Note: the PDK is modified. The flow below ran on IHP SG13G2 with a modified .lib file, in which the cells' delays, pin capacitances and power were randomly rescaled. The results are therefore not those of the original IHP SG13G2. The other PDK files (.lef, .gds, wire RC) are unchanged.

[src/rtl/pb_field_sequencer.sv]
// Protobuf field sequencer: latches a field request, samples the header/varint
// encoders for one cycle, then streams header and value bytes on an 8-bit valid/ready port.
module pb_field_sequencer #(
  parameter int unsigned CNT_W = 16
) (
  input  logic              clk,
  input  logic              reset,
  input  logic              req_valid,
  output logic              req_ready,
  input  logic [28:0]       req_field_id,
  input  logic [4:0]        req_field_type,
  input  logic [63:0]       req_value,
  input  logic              req_last,
  output logic [28:0]       enc_field_id,
  output logic [4:0]        enc_field_type,
  output logic [63:0]       enc_value,
  input  logic [39:0]       enc_hdr,
  input  logic [79:0]       enc_val,
  output logic              out_valid,
  input  logic              out_ready,
  output logic [7:0]        out_data,
  output logic              out_last,
  output logic              msg_done,
  output logic [CNT_W-1:0]  msg_len,
  output logic              enc_err
);

  localparam int unsigned HDR_B = 5;
  localparam int unsigned VAL_B = 10;

  typedef enum logic [1:0] {S_IDLE, S_LOAD, S_HDR, S_VAL} state_t;

  state_t             r_state;
  logic [39:0]        r_hdr_sr;
  logic [79:0]        r_val_sr;
  logic [2:0]         r_hdr_cnt;
  logic [3:0]         r_val_cnt;
  logic               r_last;
  logic [CNT_W-1:0]   r_cnt;

  logic [2:0]         w_hdr_len;
  logic [3:0]         w_val_len;
  logic               w_hdr_err;
  logic               w_val_err;
  logic               w_beat;
  logic [CNT_W-1:0]   w_cnt_inc;

  assign req_ready = (r_state == S_IDLE) && !reset;
  assign w_beat    = out_valid && out_ready;
  assign w_cnt_inc = (r_cnt == '1) ? r_cnt : r_cnt + 1'b1;

  // Length = index of the lowest byte without a continuation bit, plus one.
  always_comb begin
    w_hdr_len = 3'(HDR_B);
    w_hdr_err = 1'b1;
    for (int k = int'(HDR_B) - 1; k >= 0; k--) begin
      if (!enc_hdr[8*k+7]) begin
        w_hdr_len = 3'(k + 1);
        w_hdr_err = 1'b0;
      end
    end
    w_val_len = 4'(VAL_B);
    w_val_err = 1'b1;
    for (int k = int'(VAL_B) - 1; k >= 0; k--) begin
      if (!enc_val[8*k+7]) begin
        w_val_len = 4'(k + 1);
        w_val_err = 1'b0;
      end
    end
  end

  always_ff @(posedge clk) begin
    if (reset) begin
      r_state        <= S_IDLE;
      r_hdr_sr       <= '0;
      r_val_sr       <= '0;
      r_hdr_cnt      <= '0;
      r_val_cnt      <= '0;
      r_last         <= 1'b0;
      r_cnt          <= '0;
      enc_field_id   <= '0;
      enc_field_type <= '0;
      enc_value      <= '0;
      out_valid      <= 1'b0;
      out_data       <= '0;
      out_last       <= 1'b0;
      msg_done       <= 1'b0;
      msg_len        <= '0;
      enc_err        <= 1'b0;
    end else begin
      msg_done <= 1'b0;
      if (w_beat) r_cnt <= w_cnt_inc;
      case (r_state)
        S_IDLE: begin
          if (req_valid) begin
            enc_field_id   <= req_field_id;
            enc_field_type <= req_field_type;
            enc_value      <= req_value;
            r_last         <= req_last;
            r_state        <= S_LOAD;
          end
        end
        S_LOAD: begin
          r_hdr_sr  <= enc_hdr;
          r_val_sr  <= enc_val;
          r_hdr_cnt <= w_hdr_len;
          r_val_cnt <= w_val_len;
          enc_err   <= enc_err | w_hdr_err | w_val_err;
          out_valid <= 1'b1;
          out_data  <= enc_hdr[7:0];
          out_last  <= 1'b0;
          r_state   <= S_HDR;
        end
        S_HDR: begin
          if (w_beat) begin
            if (r_hdr_cnt == 3'd1) begin
              out_data <= r_val_sr[7:0];
              out_last <= r_last && (r_val_cnt == 4'd1);
              r_state  <= S_VAL;
            end else begin
              r_hdr_sr  <= r_hdr_sr >> 8;
              r_hdr_cnt <= r_hdr_cnt - 3'd1;
              out_data  <= r_hdr_sr[15:8];
            end
          end
        end
        S_VAL: begin
          if (w_beat) begin
            if (r_val_cnt == 4'd1) begin
              out_valid <= 1'b0;
              out_data  <= '0;
              out_last  <= 1'b0;
              r_state   <= S_IDLE;
              // Message boundary: publish saturated total and restart the count.
              if (r_last) begin
                msg_len  <= w_cnt_inc;
                r_cnt    <= '0;
                msg_done <= 1'b1;
              end
            end else begin
              r_val_sr  <= r_val_sr >> 8;
              r_val_cnt <= r_val_cnt - 4'd1;
              out_data  <= r_val_sr[15:8];
              out_last  <= r_last && (r_val_cnt == 4'd2);
            end
          end
        end
        default: r_state <= S_IDLE;
      endcase
    end
  end

endmodule

[config.mk]
export PLATFORM = ihp-sg13g2
export DESIGN_NAME = pb_field_sequencer
export DESIGN_NICKNAME = d
export VERILOG_FILES = /design/src/rtl/pb_field_sequencer.sv
export SDC_FILE = /design/constraint.sdc
export NUM_CORES = 1
export LEC_CHECK = 0
export BUFFER_PORTS_ARGS = -buffer_cell sg13g2_buf_2
export CAP_MARGIN = 15
export CORE_AREA = 22 22 312 315
export DETAILED_ROUTE_END_ITERATION = 8
export DIE_AREA = 0 0 334 337
export GPL_TIMING_DRIVEN = 0
export LIB_FILES = /design/modified/sg13g2_stdcell_typ_1p20V_25C.lib
export PLACE_DENSITY = 0.51
export SETUP_SLACK_MARGIN = 0.02
export SYNTH_ARGS = -nofsm -noshare
export SYNTH_HDL_FRONTEND = slang
export SYNTH_SLANG_ARGS = --single-unit
[constraint.sdc]
create_clock -name clk -period 1.8 [get_ports clk]
set_input_delay 0.18 -clock clk [delete_from_list [all_inputs] [get_ports clk]]
set_output_delay 0.18 -clock clk [all_outputs]
set_load 0.02 [all_outputs]
[ihp-sg13g2_excerpts/config.mk]
# Excerpt of ihp-sg13g2/config.mk
# The design's config.mk overrides what is set with ?=.
export DONT_USE_CELLS += \
sg13g2_lgcp_1 \
sg13g2_sighold \
sg13g2_slgcp_1 \
sg13g2_dfrbp_2
export IO_PLACER_V ?= Metal2
export IO_PLACER_H ?= Metal3
export CORE_MARGIN ?= 17.5
export PLACE_DENSITY ?= 0.65
export MIN_ROUTING_LAYER    ?= Metal2
export MAX_ROUTING_LAYER    ?= Metal5
[ihp-sg13g2_excerpts/tech.lef]
# Excerpt of ihp-sg13g2/lef/sg13g2_tech.lef
LAYER Metal1
  TYPE ROUTING ;
  DIRECTION HORIZONTAL ;
  PITCH 0.42 ;
  WIDTH 0.16 ;
END Metal1
LAYER Metal2
  TYPE ROUTING ;
  DIRECTION VERTICAL ;
  PITCH 0.48 ;
  WIDTH 0.20 ;
END Metal2
LAYER Metal3
  TYPE ROUTING ;
  DIRECTION HORIZONTAL ;
  PITCH 0.42 ;
  WIDTH 0.20 ;
END Metal3
LAYER Metal4
  TYPE ROUTING ;
  DIRECTION VERTICAL ;
  PITCH 0.48 ;
  WIDTH 0.20 ;
END Metal4
LAYER Metal5
  TYPE ROUTING ;
  DIRECTION HORIZONTAL ;
  PITCH 0.42 ;
  WIDTH 0.20 ;
END Metal5
# Excerpt of ihp-sg13g2/lef/sg13g2_stdcell.lef
SITE CoreSite
  CLASS CORE ;
  SIZE 0.48 BY 3.78 ;
END CoreSite
[ihp-sg13g2_excerpts/setRC.tcl]
# Excerpt of ihp-sg13g2/setRC.tcl
# kohm/um and pF/um, for estimates until the routed wires are extracted.
set_layer_rc -layer Metal2 -resistance 2.53519E-03 -capacitance 1.69121E-04
set_layer_rc -layer Metal3 -resistance 1.54329E-03 -capacitance 1.82832E-04
set_layer_rc -layer Metal4 -resistance 6.31424E-04 -capacitance 1.66454E-04
set_layer_rc -layer Metal5 -resistance 6.84051E-04 -capacitance 8.57431E-05
set_wire_rc -signal -resistance 2.07259E-03 -capacitance 1.73072E-04
set_wire_rc -clock -resistance 2.48603E-03 -capacitance 1.44812E-04
[ihp-sg13g2_excerpts/modified/cells.lib]
/* modified .lib: these are not the original PDK's values */
/* An excerpt, not the whole library; the values are the modified ones that the flow read. Cells:
   for some kinds of gate, the type with the most instances after synthesis (run 1). It also covers
   part of the worst setup path after synthesis (run 1). Delay tables are given for some arcs of
   that path, cut to the rows and columns near its slews and loads. Further tables are examples,
   with their first few index points only. Other cells, attributes and tables are omitted. */
/* /design/modified/sg13g2_stdcell_typ_1p20V_25C.lib (modified) */
library (sg13g2_stdcell_typ_1p20V_25C) {
  delay_model : table_lookup;
  capacitive_load_unit (1,pf);
  leakage_power_unit : "1pW";
  time_unit : "1ns";
  voltage_unit : "1V";
  nom_voltage : 1.2;
  power_lut_template (POWER_7x7ds1) {
    variable_1 : input_transition_time;
    variable_2 : total_output_net_capacitance;
  }
  lu_table_template (TIMING_DELAY_7x7ds1) {
    variable_1 : input_net_transition;
    variable_2 : total_output_net_capacitance;
  }
  power_lut_template (passive_POWER_7x1ds1) {
    variable_1 : input_transition_time;
  }
  cell (sg13g2_a21oi_1) {
    area : 9.072;
    cell_leakage_power : 122.49;
    pin (Y) {
      direction : "output";
      function : "!((A1*A2)+B1)";
      timing () {
        related_pin : "A1";
        timing_sense : negative_unate;
        timing_type : combinational;
        cell_rise (TIMING_DELAY_7x7ds1) {
          index_1 ("0.0186, 0.0966, 0.174");
          index_2 ("0.001, 0.0234");
          values ( \
            "0.0337753, 0.128666", \
            "0.0523064, 0.152037", \
            "0.0624504, 0.171685" \
          );
        }
      }
    }
    pin (A1) {
      direction : "input";
      capacitance : 0.00421949;
    }
    pin (A2) {
      direction : "input";
      capacitance : 0.00426929;
    }
    pin (B1) {
      direction : "input";
      capacitance : 0.00402961;
    }
  }
  cell (sg13g2_and2_1) {
    area : 9.072;
    cell_leakage_power : 103.208;
    pin (X) {
      direction : "output";
      function : "(A*B)";
      timing () {
        related_pin : "B";
        timing_sense : positive_unate;
        timing_type : combinational;
        cell_rise (TIMING_DELAY_7x7ds1) {
          index_1 ("0.0186, 0.0966");
          index_2 ("0.001, 0.0234, 0.039");
          values ( \
            "0.0914151, 0.180222, 0.236453", \
            "0.131299, 0.221124, 0.277427" \
          );
        }
      }
    }
    pin (A) {
      direction : "input";
      capacitance : 0.00389012;
    }
    pin (B) {
      direction : "input";
      capacitance : 0.00388026;
    }
  }
  cell (sg13g2_buf_1) {
    area : 7.2576;
    cell_leakage_power : 56.2617;
    pin (X) {
      direction : "output";
      function : "A";
    }
    pin (A) {
      direction : "input";
      capacitance : 0.0026029;
    }
  }
  cell (sg13g2_buf_4) {
    area : 14.5152;
    pin (X) {
      direction : "output";
      function : "A";
      timing () {
        related_pin : "A";
        timing_sense : positive_unate;
        timing_type : combinational;
        cell_rise (TIMING_DELAY_7x7ds1) {
          index_1 ("0.0186, 0.0966");
          index_2 ("0.001, 0.0936");
          values ( \
            "0.0850352, 0.175766", \
            "0.135074, 0.227225" \
          );
        }
        cell_fall (TIMING_DELAY_7x7ds1) {
          index_1 ("0.0186, 0.0966, 0.174");
          index_2 ("0.001, 0.0936");
          values ( \
            "0.0749335, 0.151975", \
            "0.119814, 0.198066", \
            "0.14943, 0.230185" \
          );
        }
      }
    }
    pin (A) {
      direction : "input";
      capacitance : 0.00425747;
    }
  }
  cell (sg13g2_dfrbpq_1) {
    area : 48.9888;
    cell_leakage_power : 464.57;
    pin (Q) {
      direction : "output";
      function : "IQ";
      timing () {
        related_pin : "CLK";
        timing_sense : non_unate;
        timing_type : rising_edge;
        cell_rise (TIMING_DELAY_7x7ds1) {
          index_1 ("0.0186, 0.0966, 0.174");
          index_2 ("0.001, 0.0234");
          values ( \
            "0.153186, 0.217125", \
            "0.190005, 0.254508", \
            "0.215161, 0.279545" \
          );
        }
      }
    }
    pin (CLK) {
      direction : "input";
      capacitance : 0.00304665;
      internal_power () {
        rise_power (passive_POWER_7x1ds1) {
          index_1 ("0.0186, 0.0966");
          values ( \
            "0.00894791, 0.00863501" \
          );
        }
      }
    }
    pin (D) {
      direction : "input";
      capacitance : 0.00156158;
    }
    pin (RESET_B) {
      direction : "input";
      capacitance : 0.00559533;
    }
    ff (IQ,IQN) {
      clear : "RESET_B'";
      clocked_on : "CLK";
      next_state : "D";
    }
  }
  cell (sg13g2_inv_1) {
    area : 5.4432;
    cell_leakage_power : 36.5419;
    pin (Y) {
      direction : "output";
      function : "!(A)";
      timing () {
        related_pin : "A";
        timing_sense : negative_unate;
        timing_type : combinational;
        cell_rise (TIMING_DELAY_7x7ds1) {
          index_1 ("0.0186, 0.0966");
          index_2 ("0.001, 0.0234");
          values ( \
            "0.0220042, 0.0908397", \
            "0.0426217, 0.136296" \
          );
        }
      }
    }
    pin (A) {
      direction : "input";
      capacitance : 0.0030395;
    }
  }
  cell (sg13g2_mux2_1) {
    area : 18.144;
    cell_leakage_power : 150.267;
    pin (X) {
      direction : "output";
      function : "(!S*A0)+(S*A1)";
      timing () {
        related_pin : "A0";
        timing_sense : positive_unate;
        timing_type : combinational;
        cell_rise (TIMING_DELAY_7x7ds1) {
          index_1 ("0.0186, 0.0966, 0.174");
          index_2 ("0.001, 0.0234");
          values ( \
            "0.074652, 0.141382", \
            "0.108209, 0.175254", \
            "0.131045, 0.198933" \
          );
        }
      }
      internal_power () {
        related_pin : "S";
        rise_power (POWER_7x7ds1) {
          index_1 ("0.0186, 0.0966");
          index_2 ("0.001, 0.0234, 0.039");
          values ( \
            "0.00599067, 0.00624186, 0.00626001", \
            "0.00593038, 0.00616884, 0.00620739" \
          );
        }
      }
    }
    pin (A0) {
      direction : "input";
      capacitance : 0.00422644;
    }
    pin (A1) {
      direction : "input";
      capacitance : 0.00438461;
    }
    pin (S) {
      direction : "input";
      capacitance : 0.00767647;
    }
  }
  cell (sg13g2_nand2_1) {
    area : 7.2576;
    cell_leakage_power : 45.4975;
    pin (Y) {
      direction : "output";
      function : "!(A*B)";
      timing () {
        related_pin : "B";
        timing_sense : negative_unate;
        timing_type : combinational;
        cell_rise (TIMING_DELAY_7x7ds1) {
          index_1 ("0.0186, 0.0966");
          index_2 ("0.001, 0.0234");
          values ( \
            "0.035482, 0.120918", \
            "0.069997, 0.178854" \
          );
        }
      }
      internal_power () {
        related_pin : "B";
        rise_power (POWER_7x7ds1) {
          index_1 ("0.0186, 0.0966");
          index_2 ("0.001, 0.0234");
          values ( \
            "0.00184142, 0.0019807", \
            "0.00169741, 0.0018522" \
          );
        }
      }
    }
    pin (A) {
      direction : "input";
      capacitance : 0.00372285;
    }
    pin (B) {
      direction : "input";
      capacitance : 0.00384177;
    }
  }
  cell (sg13g2_nor2_1) {
    area : 7.2576;
    cell_leakage_power : 78.7773;
    pin (Y) {
      direction : "output";
      function : "!(A+B)";
    }
    pin (A) {
      direction : "input";
      capacitance : 0.00462183;
    }
    pin (B) {
      direction : "input";
      capacitance : 0.00443697;
    }
  }
  cell (sg13g2_nor3_1) {
    area : 9.072;
    pin (Y) {
      direction : "output";
      function : "!(A+B+C)";
      timing () {
        related_pin : "A";
        timing_sense : negative_unate;
        timing_type : combinational;
        cell_fall (TIMING_DELAY_7x7ds1) {
          index_1 ("0.0186, 0.0966");
          index_2 ("0.001, 0.0234, 0.039");
          values ( \
            "0.0258567, 0.0731907, 0.104409", \
            "0.0548753, 0.116876, 0.150177" \
          );
        }
      }
    }
    pin (A) {
      direction : "input";
      capacitance : 0.00457669;
    }
    pin (B) {
      direction : "input";
      capacitance : 0.00459384;
    }
    pin (C) {
      direction : "input";
      capacitance : 0.00440612;
    }
  }
  cell (sg13g2_o21ai_1) {
    area : 9.072;
    cell_leakage_power : 100.046;
    pin (Y) {
      direction : "output";
      function : "!((A1+A2)*B1)";
      timing () {
        related_pin : "A1";
        timing_sense : negative_unate;
        timing_type : combinational;
        cell_rise (TIMING_DELAY_7x7ds1) {
          index_1 ("0.0186, 0.0966");
          index_2 ("0.001, 0.0234");
          values ( \
            "0.0808782, 0.270589", \
            "0.115371, 0.309799" \
          );
        }
      }
    }
    pin (A1) {
      direction : "input";
      capacitance : 0.00421444;
    }
    pin (A2) {
      direction : "input";
      capacitance : 0.00417575;
    }
    pin (B1) {
      direction : "input";
      capacitance : 0.00401204;
    }
  }
  cell (sg13g2_or2_1) {
    area : 9.072;
    cell_leakage_power : 99.9586;
    pin (X) {
      direction : "output";
      function : "(A+B)";
      timing () {
        related_pin : "B";
        timing_sense : positive_unate;
        timing_type : combinational;
        cell_fall (TIMING_DELAY_7x7ds1) {
          index_1 ("0.0186, 0.0966, 0.174");
          index_2 ("0.001, 0.0234");
          values ( \
            "0.0670927, 0.11762", \
            "0.0920221, 0.143224", \
            "0.109703, 0.162087" \
          );
        }
      }
    }
    pin (A) {
      direction : "input";
      capacitance : 0.00249344;
    }
    pin (B) {
      direction : "input";
      capacitance : 0.00232009;
    }
  }
  cell (sg13g2_tiehi) {
    area : 7.2576;
    cell_leakage_power : 29.6137;
    pin (L_HI) {
      direction : "output";
      function : "1";
    }
  }
  cell (sg13g2_xnor2_1) {
    area : 14.5152;
    cell_leakage_power : 179.186;
    pin (Y) {
      direction : "output";
      function : "!(A^B)";
      timing () {
        related_pin : "A";
        timing_sense : non_unate;
        timing_type : combinational;
        cell_rise (TIMING_DELAY_7x7ds1) {
          index_1 ("0.0186, 0.0966");
          index_2 ("0.001, 0.0234");
          values ( \
            "0.0516763, 0.177094", \
            "0.0778409, 0.207654" \
          );
        }
      }
    }
    pin (A) {
      direction : "input";
      capacitance : 0.00640884;
    }
    pin (B) {
      direction : "input";
      capacitance : 0.00580067;
    }
  }
}
# results with the modified .lib
# Yosys cells after proc, flatten, opt, wreduce, memory -nomap -nowiden
# Cells that the tools add are included.
# W data, S select, Z words.
[totals]
latchBits = 0
mem_bits_rw = 0
romBits = 0
ff_bits = 272
mem_count = 0
wordCells = 122
in_bits = 223
[op_classes]
reduce_logical = 18
n_eq_ne = 14
n_mux = 66
div = 0
shifts = 0
n_mul = 0
n_bitwise = 5
addsub = 3
magnitude_cmp = 0
[op_table]
columns = ["operator", "n"]
rows = [
  ["$mux W80", 2],
  ["$pmux W80 S2", 1],
  ["$mux W16", 6],
  ["$mux W40", 2],
  ["$pmux W40 S2", 1],
  ["$mux W4", 10],
  ["$mux W8", 4],
  ["$pmux W8 S3", 1],
  ["$mux W1", 23],
  ["$add A16 B1 Y16 const B", 1],
  ["$eq A16 B16 Y1 const B", 1],
  ["$mux W3", 5],
  ["$ne A2 B2 Y1 const B", 7],
  ["$mux W2", 6],
  ["$reduce_and A3 Y1", 4],
  ["$pmux W2 S4", 1],
  ["$pmux W4 S2", 1],
  ["$reduce_and A4 Y1", 2],
  ["$pmux W3 S2", 1],
  ["$reduce_and A5 Y1", 1],
  ["$eq A2 B2 Y1 const B", 2],
  ["$eq A4 B1 Y1 const B", 1],
  ["$eq A4 B2 Y1 const B", 1],
  ["$logic_and A1 B1 Y1", 4],
  ["other kinds (14)", 18],
]

# Logic depth before layout (Yosys ltp)
# Gate-level depths: netlist (run 1).
[logic_depth]
depth_word = 11
mapped_depth = 10

# Worst setup path before layout (run 1)
# Ideal clock, no wire load.
[synth_timing]
path_kind = "flip-flop to flip-flop"
startpoint = "register r_state[0]"
endpoint = "register r_cnt[8]"
period_less_slack_ps = 1472
stages_incl_launch_ff = 11
required_time_ps = 1681
t_arrival_ps = 1354
path_slack_ps = 328
path_cell_list = "dfrbpq_1 -> buf_8 -> and2_1 -> buf_4 -> nand4_1 -> buf_4 -> or2_1 -> buf_8 -> nand2_1 -> buf_4 -> nor3_1"
[synth_via]
elab_chain_cells = 2
[synth_lines]
columns = ["element", "line_no", "source"]
rows = [
  ["from (decl)", "33", "state_t r_state;"],
  ["from (signal assigned)", "74", "r_state <= S_IDLE;"],
  ["from (signal assigned)", "100", "r_state <= S_LOAD;"],
  ["from (signal assigned)", "112", "r_state <= S_HDR;"],
  ["$eq A2 B2 Y1", "93", "case (r_state)"],
  ["$mux W16", "93", ""],
  ["to (signal assigned)", "92", "if (w_beat) r_cnt <= w_cnt_inc;"],
  ["to (decl)", "39", "logic [CNT_W-1:0] r_cnt;"],
]
# Every way passes these cells.
# A chain may end at the register's enable or synchronous reset.

# Worst setup path after layout (run 1)
[layout_timing]
startpoint = "register r_val_cnt[0]"
endpoint = "register msg_len[11]"
[layout_via]
elab_chain_cells = 2
[layout_lines]
columns = ["element", "line_no", "source"]
rows = [
  ["from (decl)", "37", "logic [3:0] r_val_cnt;"],
  ["from (signal assigned)", "107", "r_val_cnt <= w_val_len;"],
  ["from (signal assigned)", "142", "r_val_cnt <= r_val_cnt - 4'd1;"],
  ["$eq A4 B1 Y1", "129", "if (r_val_cnt == 4'd1) begin"],
  ["$reduce_and A4 Y1 (no source line)", "--", ""],
  ["to (signal assigned)", "136", "msg_len <= w_cnt_inc;"],
  ["to (decl)", "24", "output logic [CNT_W-1:0] msg_len,"],
]
# Every way passes these cells.

# The excerpt's cells in the synthesized netlist (run 1)
[synth_cells_by_type]
columns = ["cell_type", "n", "total_area_um2"]
rows = [
  ["dfrbpq_1", 264, 12933.0],
  ["nand2_1", 229, 1662.0],
  ["nor2_1", 219, 1589.4],
  ["a21oi_1", 153, 1388.0],
  ["nor3_1", 119, 1079.6],
  ["mux2_1", 96, 1741.8],
  ["buf_1", 75, 544.3],
  ["o21ai_1", 39, 353.8],
  ["inv_1", 22, 119.8],
  ["and2_1", 14, 127.0],
  ["buf_4", 7, 101.6],
  ["xnor2_1", 7, 101.6],
  ["or2_1", 3, 27.2],
  ["tiehi", 1, 7.3],
  ["types not in the excerpt (23)", 131, 1538.0],
  ["total", 1379, 23314.4],
]

# Worst setup path after synthesis (run 1), arc by arc
# Ideal clock, no wire load.
[synth_launch]
path_kind = "flip-flop to flip-flop"
launch_clk_at_ns = 0.0000
[synth_path_arcs]
columns = ["cell_type", "pins", "edges", "input_transition_ns", "fanout", "load_pF", "cell_delay_ns", "t_out_ns"]
rows = [
  ["dfrbpq_1", "CLK->Q", "rise->rise", 0.0000, 1, 0.0100, 0.1701, 0.1701],
  ["buf_8", "A->X", "rise->rise", 0.0507, 10, 0.0387, 0.1036, 0.2736],
  ["and2_1", "B->X", "rise->rise", 0.0407, 1, 0.0044, 0.1164, 0.3900],
  ["buf_4", "A->X", "rise->rise", 0.0427, 8, 0.0326, 0.1316, 0.5216],
  ["nand4_1", "D->Y", "rise->fall", 0.0599, 1, 0.0041, 0.1626, 0.6842],
  ["buf_4", "A->X", "fall->fall", 0.1386, 5, 0.0233, 0.1551, 0.8393],
  ["or2_1", "B->X", "fall->fall", 0.0442, 1, 0.0097, 0.0950, 0.9343],
  ["buf_8", "A->X", "fall->fall", 0.0387, 9, 0.0391, 0.1033, 1.0376],
  ["nand2_1", "B->Y", "fall->rise", 0.0368, 3, 0.0135, 0.0942, 1.1317],
  ["buf_4", "A->X", "rise->rise", 0.0940, 10, 0.0424, 0.1746, 1.3063],
  ["nor3_1", "A->Y", "rise->fall", 0.0726, 1, 0.0016, 0.0474, 1.3538],
]
[synth_path_end]
t_arrival_ns = 1.3538
required_time_ns = 1.6813
path_slack_ns = 0.3275

# results with the modified .lib
==> results of run 1 <==
## timing repair
action                                  4_1_cts  5_1_grt
resized for setup                            83       38
endpoints found under the hold margin       110        1
hold buffers                                110        1
setup buffers                                14        9
pin swaps                                     8        8
endpoints found under the setup margin      246      176
## path summary, 6_finish.rpt
| kind | start | to | slack [ns] | cells after the start |
|---|---|---|---|---|
| worst max-delay path | r_val_cnt[0] | msg_len[11] | 0.03 | 9 |
| worst min-delay path | enc_hdr[35] | r_hdr_sr[35] | 0.05 | 3 |
| worst max register to register | r_val_cnt[0] | msg_len[11] | 0.03 | 9 |
| worst min register to register | enc_err | enc_err | 0.28 | 2 |
## sequential cells by signal (all words and copies together), names as in the netlist, 5 cells and up
name	count
r_hdr_sr	32
msg_len	16
out_data	8
r_cnt	16
enc_field_id	29
r_val_sr	80
enc_value	64
enc_field_type	5
## layout by cell type (no fill, tap or decap), types with 4 or more instances in the layout
master and instances:
buf_2 404, tiehi 264, dfrbpq_1 261, nand2_1 225
nor2_1 215, a21oi_1 151, buf_1 135, nor3_1 117
dlygate4sd3_1 111, mux2_1 96, buf_16 52, o21ai_1 39
nand3_1 26, inv_1 21, a221oi_1 21, buf_8 18
a22oi_1 17, buf_4 17, and2_1 12, xnor2_1 7
nor2_2 5, nor2b_1 5, a21oi_2 4, nand2_2 4
nand4_1 4
## routing by layer
layer	part of all wire (%)	wire length [µm]	global-route usage (%)
Metal4	1.6	1162	0.1262
Metal3	48	34510	14.22
Metal2	50	35570	18.84
Metal5	0.042	30	0
## metrics by stage
step	util [%]	setup WS [ns]	setup TNS (ns)
after floorplan	-	0.3275	0
after global placement	33.62	-0.1668	-2.147
after detailed placement	34.48	-0.9459	-81.39
after CTS	39.85	-0.07076	-0.4681
after global routing	40.03	-0.05840	-0.2193
final	40.03	0.03080	0
## power by group through the flow
stage	sequential, W	combinational, W	clock [W]
after detailed placement	0.00704	0.00153	0
after floorplan	0.00709	0.000812	0
after CTS	0.00698	0.00170	0.00543
final	0.00699	0.00172	0.00536
after global placement	0.00703	0.00145	0
after global routing	0.00701	0.00189	0.00566
## area by class of cell
class	instances	area (µm²)	area share, %
multi-input combinational	978	9304	27.54
sequential	264	12940	38.30
buffer	108	1020	3.019
timing repair buffer	580	6245	18.49
inverter	23	132.5	0.3921
tie	264	1916	5.672
clock buffer	49	2223	6.580
## worst max-delay path, delay by kind of cell (launching register included)
| family | cells | cell delay [ns] |
|---|---|---|
| and+or+nand+nor | 4 | 0.76 |
| buffers and inverters | 4 | 0.54 |
| DFF | 1 | 0.19 |
| AOI/OAI and AO/OA | 1 | 0.14 |
## cells by family after synthesis
group           share of synthesized area [%]
simple gates                            21.76
flops                                   55.47
compound gates                          9.857
buf+inv                                 4.911
mux                                     7.471
xor+xnor                               0.4981
other cells                           0.03113
==> qor.yml, run 1 <==
outcome:
  status: "finished, final reports clean"
global_route:
  grt_pass1_wl_um: 102600
  grt.total_usage_pct: 8.187
  grt_start_max_net_pins: 9
  grt_pass1_vias: 12960
  antenna_found_initial: 0
  grt_overflow: 0
finish:
  fin_area_um2: 33780
  final_cells: 2266
  syn_to_final_growth_pct: 44.88
  num_antenna_cells: 0
  fin_nets: 2484
  n_fill_cell: 5266
  drive_gt1_share_pct: 22.99
yosys:
  netlist_instances: 1379
  yosysMostFrequentCell: "dfrbpq_1"
  netlist.area_leader.share_pct: 55.47
  ys_ff_latch: 264
  synth.distinct_cells: 37
  yosys-top-cells-area: "dfrbpq_1 (55%), mux2_1 (7.5%), nand2_1 (7.1%)"
  ys.flop_type: "dfrbpq_1"
  synth_area_um2: 23320
  yosysWarnings: 1
  synth_common_cells: "dfrbpq_1 (264), nand2_1 (229), nor2_1 (219), a21oi_1 (153), nor3_1 (119)"
  seq_area_frac_synth_pct: 55.47
  yosys.area.top_type: "dfrbpq_1"
  syn_avg_cell_area_um2: 16.91
place:
  dp_cells: 2089
  port_buffers: 347
  place_congestion: 0.6357
  dpl_cell_area_um2: 29100
  dp_hpwl_um: 57040
route:
  drt.antenna.violating_nets: 0
  via_per_inst: 5.436
  drt_iter0_markers: 567
  dr.pass1.iters: 4
  drc: 0
  avgRoutedWirePerCell_um: 31.45
  wirelength_um: 71270
  vias: 12320
timing:
  skew_ns: 0.008915
  slew_headroom_pct: 79.23
  final-setup-viol-count: 0
  rsz0062_at_grt: "true"
  fin_crit_sh_pct: 98.29
  fmax_ghz: 0.5652
  finalCriticalPeriod_ns: 1.769
  timing.hold.ws_ns: 0.05320
  drv_fanout: 0
  finalHoldViolations: 0
  tightest_slew_ns: 0.5207
  drv_slew: 0
cts:
  cts_tree: "done"
  cts.sinks: 264
  cts-buffers-inserted: 42
  clk_pin_slew_ns: 0.03
  cts.path.max_buffers: 3
  cts_root_buf: "buf_16"
  htree_num_levels: 3
  clkLatencyLatePin_ns: 0.36
worst_setup_path:
  critPathMaxFanout: 4
  slowest_delay_ns: 0.38
  end_kind: "register"
  cp_common_cell: "buf_8"
  required_ns: 2.02
  worstPathArrival_ns: 1.99
  path_cells: "buf_8 -> nor2b_2 -> nand4_1 -> buf_4 -> buf_8 -> nor2_2 -> buf_2 -> nand2_2 -> o21ai_1"
  setup.worst_path.class: "reg -> reg"
  critPathSlowestCell: "nand4_1"
  startpoint_type: "register"
pwr:
  power_switching_w: 0.003351
  seqPwrFrac_pct: 49.6
  clockPowerShare_pct: 38.1
  finalPower_w: 0.01407
  peakVddDrop_mv: 12.54
  p_leak_nw: 1805
  power_frac_comb_pct: 12.2
  swShare_pct: 23.81
  cell_internal_pwr_w: 0.01072
  powerDensity_nw_per_um2: 416.6
floorplanning:
  floorplan.initialDensity_pct: 27.63
  n_tap_cell: 0
  core-area_um2: 84380
  die_h_um: 337
  die_area_um2: 112600
  die_w_um: 334
  row_count: 77
  ios: 350
min_path:
  min_path_type: "in -> reg"
flow_run:
  max-cap-violations: 0
(Power assumes the default switching activity.)
==> run 2, diff against run 1 <==
--- a/config.mk
+++ b/config.mk
@@ -7,9 +7,9 @@
 export LEC_CHECK = 0
 export BUFFER_PORTS_ARGS = -buffer_cell sg13g2_buf_2
 export CAP_MARGIN = 15
-export CORE_AREA = 22 22 312 315
+export CORE_AREA = 22 22 267 368
 export DETAILED_ROUTE_END_ITERATION = 8
-export DIE_AREA = 0 0 334 337
+export DIE_AREA = 0 0 289 390
 export GPL_TIMING_DRIVEN = 0
 export LIB_FILES = /design/modified/sg13g2_stdcell_typ_1p20V_25C.lib
 export PLACE_DENSITY = 0.51
# results with the modified .lib
==> qor.yml, run 2 (synthesis gave the netlist of run 1 again) <==
floorplanning:
  core-area_um2: 84210  # -0.21%
  n_tap_cell: 0  # unchanged
  ios: 350  # unchanged
  die_w_um: 289  # -13%
  floorplan.initialDensity_pct: 27.69  # +0.058 points
  die_area_um2: 112700  # +0.14%
  row_count: 91  # +18%
  die_h_um: 390  # +16%
timing:
  fmax_ghz: 0.5989  # +6.0%
  fin_crit_sh_pct: 92.76  # -5.5 points
  tightest_slew_ns: 0.5126  # -0.008151 ns
  final-setup-viol-count: 0  # unchanged
  setup_ws_ns: 0.1303  # +0.09948 ns
  timing.hold.ws_ns: 0.04017  # -0.01303 ns
  rsz0062_at_grt: "false"
  drv_slew: 0  # unchanged
  skew_ns: 0.008283  # -0.0006319 ns
  drv_fanout: 0  # unchanged
  finalHoldViolations: 0  # unchanged
  finalCriticalPeriod_ns: 1.670  # -0.09948 ns
  slew_headroom_pct: 79.56  # +0.32 points
worst_setup_path:
  end_kind: "output port"
  critPathMaxFanout: 8  # +4
  worstPathArrival_ns: 1.49  # -0.50 ns
  setup.worst_path.class: "in -> out"
  required_ns: 1.62  # -0.40 ns
  startpoint_type: "input port"
pwr:
  finalPower_w: 0.01407  # about the same
  clockPowerShare_pct: 38.1  # about the same
  peakVddDrop_mv: 6.031  # -52%
  cell_internal_pwr_w: 0.01073  # about the same
  seqPwrFrac_pct: 49.7  # about the same
  swShare_pct: 23.73  # -0.077 points
  p_leak_nw: 1802  # -0.20%
  power_switching_w: 0.003339  # -0.34%
  powerDensity_nw_per_um2: 417.1  # +0.13%
  power_frac_comb_pct: 12.2  # about the same
global_route:
  grt.total_usage_pct: 8.089  # -0.098 points
  grt_start_max_net_pins: 9  # unchanged
  grt_overflow: 0  # unchanged
  grt_pass1_wl_um: 101300  # -1.2%
  grt_pass1_vias: 12880  # -0.56%
  antenna_found_initial: 0  # unchanged
finish:
  mostFrequentLayoutCells: "buf_2 (397), tiehi (264), dfrbpq_1 (263)"
  n_fill_cell: 5243  # -0.44%
  drive_gt1_share_pct: 22.63  # -0.36 points
  largest_reg_flops: 80  # unchanged
  fin_nets: 2480  # -0.16%
  top_register: "r_val_sr"
  num_antenna_cells: 0  # unchanged
  multi_input_area_um2: 9291  # -0.14%
  seq_area_um2: 12930  # about the same
  syn_to_final_growth_pct: 44.66
  final_cells: 2262  # -0.18%
  top_regs: "r_val_sr x80, enc_value x64, r_hdr_sr x32"
  final_common_cell: "buf_2"
route:
  dr.pass1.iters: 4  # unchanged
  wirelength_um: 70150  # -1.6%
  wl_metal4_um: 1369  # +18%
  top_layer_used: "Metal4"
  vias: 12110  # -1.7%
  wl_metal3_um: 33620  # -2.6%
  via_per_inst: 5.355  # -1.5%
  avgRoutedWirePerCell_um: 31.01  # -1.4%
  drt_iter0_markers: 510  # -10%
  metal2_length_um: 35160  # -1.2%
  drt.antenna.violating_nets: 0  # unchanged
  drc: 0  # unchanged
cts:
  htree_num_levels: 3  # unchanged
  cts_tree: "done"
  cts-buffers-inserted: 42  # unchanged
  clk_pin_slew_ns: 0.03  # about the same
  clkLatencyLatePin_ns: 0.35  # about the same
  cts_root_buf: "buf_16"
  cts.path.max_buffers: 3  # unchanged
  cts.sinks: 264  # unchanged
place:
  port_buffers: 347  # unchanged
  pre_cts_ws_ns: -1.039  # -0.09275 ns
  dp_cells: 2089  # unchanged
  place_congestion: 0.6169  # -3.0%
  dp_hpwl_um: 56400  # -1.1%
outcome:
  status: "finished, final reports clean"
flow_run:
  max-cap-violations: 0  # unchanged
min_path:
  min_path_type: "in -> reg"
run 2: changes by cell type in the layout (fill, tap and decap cells not counted), sizes merged:
cell,delta
buf,-3
dlygate4sd3,-1
run 2: what timing repair did:
item                       4_1_cts  5_1_grt
hold endpoints to repair       110        0
pin swaps                        5        7
setup endpoints to repair      243      178
setup buffers                   12        5
hold buffers                   110        0
resized for setup               86       30
run 2: cell type report:
| type | count | area share (%) |
|---|---|---|
| buffer | 110 | 3.201 |
| clock buffer | 49 | 6.590 |
| inverter | 23 | 0.3873 |
| multi-input combinational | 978 | 27.55 |
| sequential | 264 | 38.35 |
| tie | 264 | 5.681 |
| timing repair buffer | 574 | 18.24 |
run 2: layer usage:
metal | GRT usage, % | up-vias
Metal5 | 0 | -
Metal4 | 0.1139 | 0
Metal3 | 13.88 | 167
Metal2 | 18.83 | 5570
Metal1 | - | 6375
run 2: path summary, 6_finish.rpt:
check | to | slack [ns] | startpoint | cells after the start
worst min-delay path | enc_value[42] | 0.04 | req_value[42] | 3
worst min register to register | r_val_sr[75] | 0.29 | r_val_sr[75] | 2
worst max register to register | r_hdr_sr[21] | 0.13 | r_state[0] | 12
worst max-delay path | req_ready | 0.13 | reset | 7
run 2: power groups by stage:
stage                     Sequential (W)  Combinational (W)  Clock [W]
after floorplan                  0.00709           0.000812          0
after global placement           0.00704            0.00144          0
after detailed placement         0.00705            0.00153          0
after CTS                        0.00699            0.00170    0.00545
after global routing             0.00701            0.00189    0.00568
final                            0.00699            0.00172    0.00536
run 2: critical path, stage by stage:
cell and delay, ns:
buf_1 0.21, buf_1 0.21, buf_2 0.21, buf_1 0.19, buf_2 0.26, nor3_1 0.07, buf_2 0.16
run 2: metrics by stage:
stage	utilization, %	cell area, µm²	TNS, ns
2_1_floorplan	-	25220	0
3_3_place_gp	33.69	28370	-0.7122
3_5_place_dp	34.56	29100	-83.47
4_1_cts	39.84	33550	0
5_1_grt	40.05	33730	0
6_report	40.05	33730	0
==> run 3, diff against run 2 <==
--- a/config.mk
+++ b/config.mk
@@ -7,9 +7,9 @@
 export LEC_CHECK = 0
 export BUFFER_PORTS_ARGS = -buffer_cell sg13g2_buf_2
 export CAP_MARGIN = 15
-export CORE_AREA = 22 22 267 368
+export CORE_AREA = 20 20 265 366
 export DETAILED_ROUTE_END_ITERATION = 8
-export DIE_AREA = 0 0 289 390
+export DIE_AREA = 0 0 285 386
 export GPL_TIMING_DRIVEN = 0
 export LIB_FILES = /design/modified/sg13g2_stdcell_typ_1p20V_25C.lib
 export PLACE_DENSITY = 0.51
# results with the modified .lib
==> qor.yml, run 3 (synthesis gave the netlist of run 1 again) <==
worst_setup_path:
  required_ns: 2.03  # +0.41 ns
  ff2ff_setup_slack_ns: 0.02  # -0.11 ns
  setup.worst_path.class: "reg -> reg"
  worstPathArrival_ns: 2.01  # +0.52 ns
  critPathMaxFanout: 8  # unchanged
  startpoint_type: "register"
  end_kind: "register"
route:
  avgRoutedWirePerCell_um: 31.71  # +2.2%
  wirelength_um: 72010  # +2.7%
  metal2_length_um: 34380  # -2.2%
  via_per_inst: 5.406  # +0.96%
  wl_metal3_um: 36180  # +7.6%
  dr.pass1.iters: 5  # +1
  drt_iter0_markers: 521  # +2.2%
  vias: 12280  # +1.4%
  wl_metal4_um: 1447  # +5.7%
  drc: 0  # unchanged
  drt.antenna.violating_nets: 0  # unchanged
floorplanning:
  ios: 350  # unchanged
  die_h_um: 386  # -1.0%
  n_tap_cell: 0  # unchanged
  core-area_um2: 83280  # -1.1%
  die_area_um2: 110000  # -2.4%
  floorplan.initialDensity_pct: 28.00  # +0.31 points
  die_w_um: 285  # -1.4%
  row_count: 90  # -1.1%
timing:
  final-setup-viol-count: 0  # unchanged
  skew_ns: 0.008789  # +0.0005057 ns
  finalHoldViolations: 0  # unchanged
  rsz0062_at_grt: "true"
  drv_fanout: 0  # unchanged
  setup_ws_ns: 0.02220  # -0.1081 ns
  fmax_ghz: 0.5625  # -6.1%
  drv_slew: 0  # unchanged
  tightest_slew_ns: 0.5190  # +0.006469 ns
  slew_headroom_pct: 79.30  # -0.26 points
  fin_crit_sh_pct: 98.77  # +6.0 points
  finalCriticalPeriod_ns: 1.778  # +0.1081 ns
  setup-tns-final_ns: 0  # unchanged
global_route:
  antenna_found_initial: 0  # unchanged
  grt_overflow: 0  # unchanged
  grt.total_usage_pct: 8.390  # +0.30 points
  grt_pass1_vias: 12910  # +0.16%
  grt_pass1_wl_um: 102100  # +0.78%
  grt_start_max_net_pins: 9  # unchanged
finish:
  multi_input_area_um2: 9310  # +0.20%
  final_cells: 2271  # +0.40%
  final_common_cell: "buf_2"
  drive_gt1_share_pct: 22.59  # -0.046 points
  final_core_util_pct: 40.70  # +0.65 points
  n_fill_cell: 5206  # -0.71%
  seq_area_um2: 12940  # about the same
  fin_nets: 2489  # +0.36%
  top_regs: "r_val_sr x80, enc_value x64, r_hdr_sr x32"
  syn_to_final_growth_pct: 45.39
  top_register: "r_val_sr"
  num_antenna_cells: 0  # unchanged
  largest_reg_flops: 80  # unchanged
  mostFrequentLayoutCells: "buf_2 (394), tiehi (264), dfrbpq_1 (262)"
min_path:
  min_path_type: "in -> reg"
cts:
  htree_num_levels: 3  # unchanged
  cts-buffers-inserted: 42  # unchanged
  clkLatencyLatePin_ns: 0.36  # about the same
  clk_pin_slew_ns: 0.03  # about the same
  cts.path.max_buffers: 3  # unchanged
  cts_root_buf: "buf_16"
  cts.sinks: 264  # unchanged
  cts_tree: "done"
pwr:
  powerDensity_nw_per_um2: 415.7  # -0.35%
  peakVddDrop_mv: 12.74  # +110%
  p_leak_nw: 1764  # -2.1%
  finalPower_w: 0.01409  # +0.16%
place:
  pre_cts_ws_ns: -0.9716  # +0.06711 ns
  dp_cells: 2089  # unchanged
  dp_hpwl_um: 57620  # +2.1%
  place_congestion: 0.5969  # -3.2%
  port_buffers: 347  # unchanged
outcome:
  status: "finished, final reports clean"
flow_run:
  max-cap-violations: 0  # unchanged
[run 3: cell types whose count changed in the layout (fill, tap and decap cells not counted), moves of 3 or more]
cell	delta
buf_16	+5
buf_8	-8
buf_2	-3
buf_1	+11
buf_4	+3
[run 3: path summary, 6_finish.rpt]
kind,start,cells past startpoint,end
max,r_state[0],10,msg_len[12]
min,enc_hdr[36],3,r_hdr_sr[36]
max reg2reg,r_state[0],10,msg_len[12]
min reg2reg,enc_err,2,enc_err
[run 3: layout make-up]
cell class | count | area share, %
multi-input cells | 978 | 27.46
tie cells | 264 | 5.652
flip-flops and latches | 264 | 38.16
plain buffers | 108 | 2.944
clock buffers | 49 | 6.557
inverters | 23 | 0.3854
repair buffers | 585 | 18.84
[run 3: critical path: stages, from the launching register on]
cell	delay (ns)
dfrbpq_2	0.21
buf_16	0.10
and2_2	0.13
nand4_1	0.35
buf_4	0.21
buf_8	0.10
nor2_2	0.15
buf_8	0.16
buf_16	0.10
o21ai_1	0.08
a21oi_1	0.06
[run 3: metrics by stage]
step / cell area [µm²] / hold WS [ns]
floorplan: 25220 / 0.2728
global placement: 28370 / 0.2646
detailed placement: 29100 / 0.2664
CTS: 33660 / 0.001307
global route: 33900 / 0.01637
finish: 33900 / 0.05374
[run 3: repair_timing]
item,in CTS,in global routing
resized for setup,82,41
endpoints found under the setup margin,243,196
endpoints found under the hold margin,111,0
setup buffers,21,6
hold buffers,111,0
gates cloned,0,0
pin swaps,14,7
[run 3: per-layer routing]
metal   track usage [%]  vias to the layer above  part of all wire (%)
Metal3            14.63                      175                    50
Metal1                -                     6408                     -
Metal2            19.15                     5694                    48
Metal5                0                        -                     0
Metal4           0.1952                        0                   2.0
[run 3: where the power goes]
part	total (W)	internal (W)	switching, W
sequential	0.00699	0.00682	0.000171
clock	0.00536	0.00324	0.00212
combinational	0.00174	0.000669	0.00107
total	0.0141	0.0107	0.00336
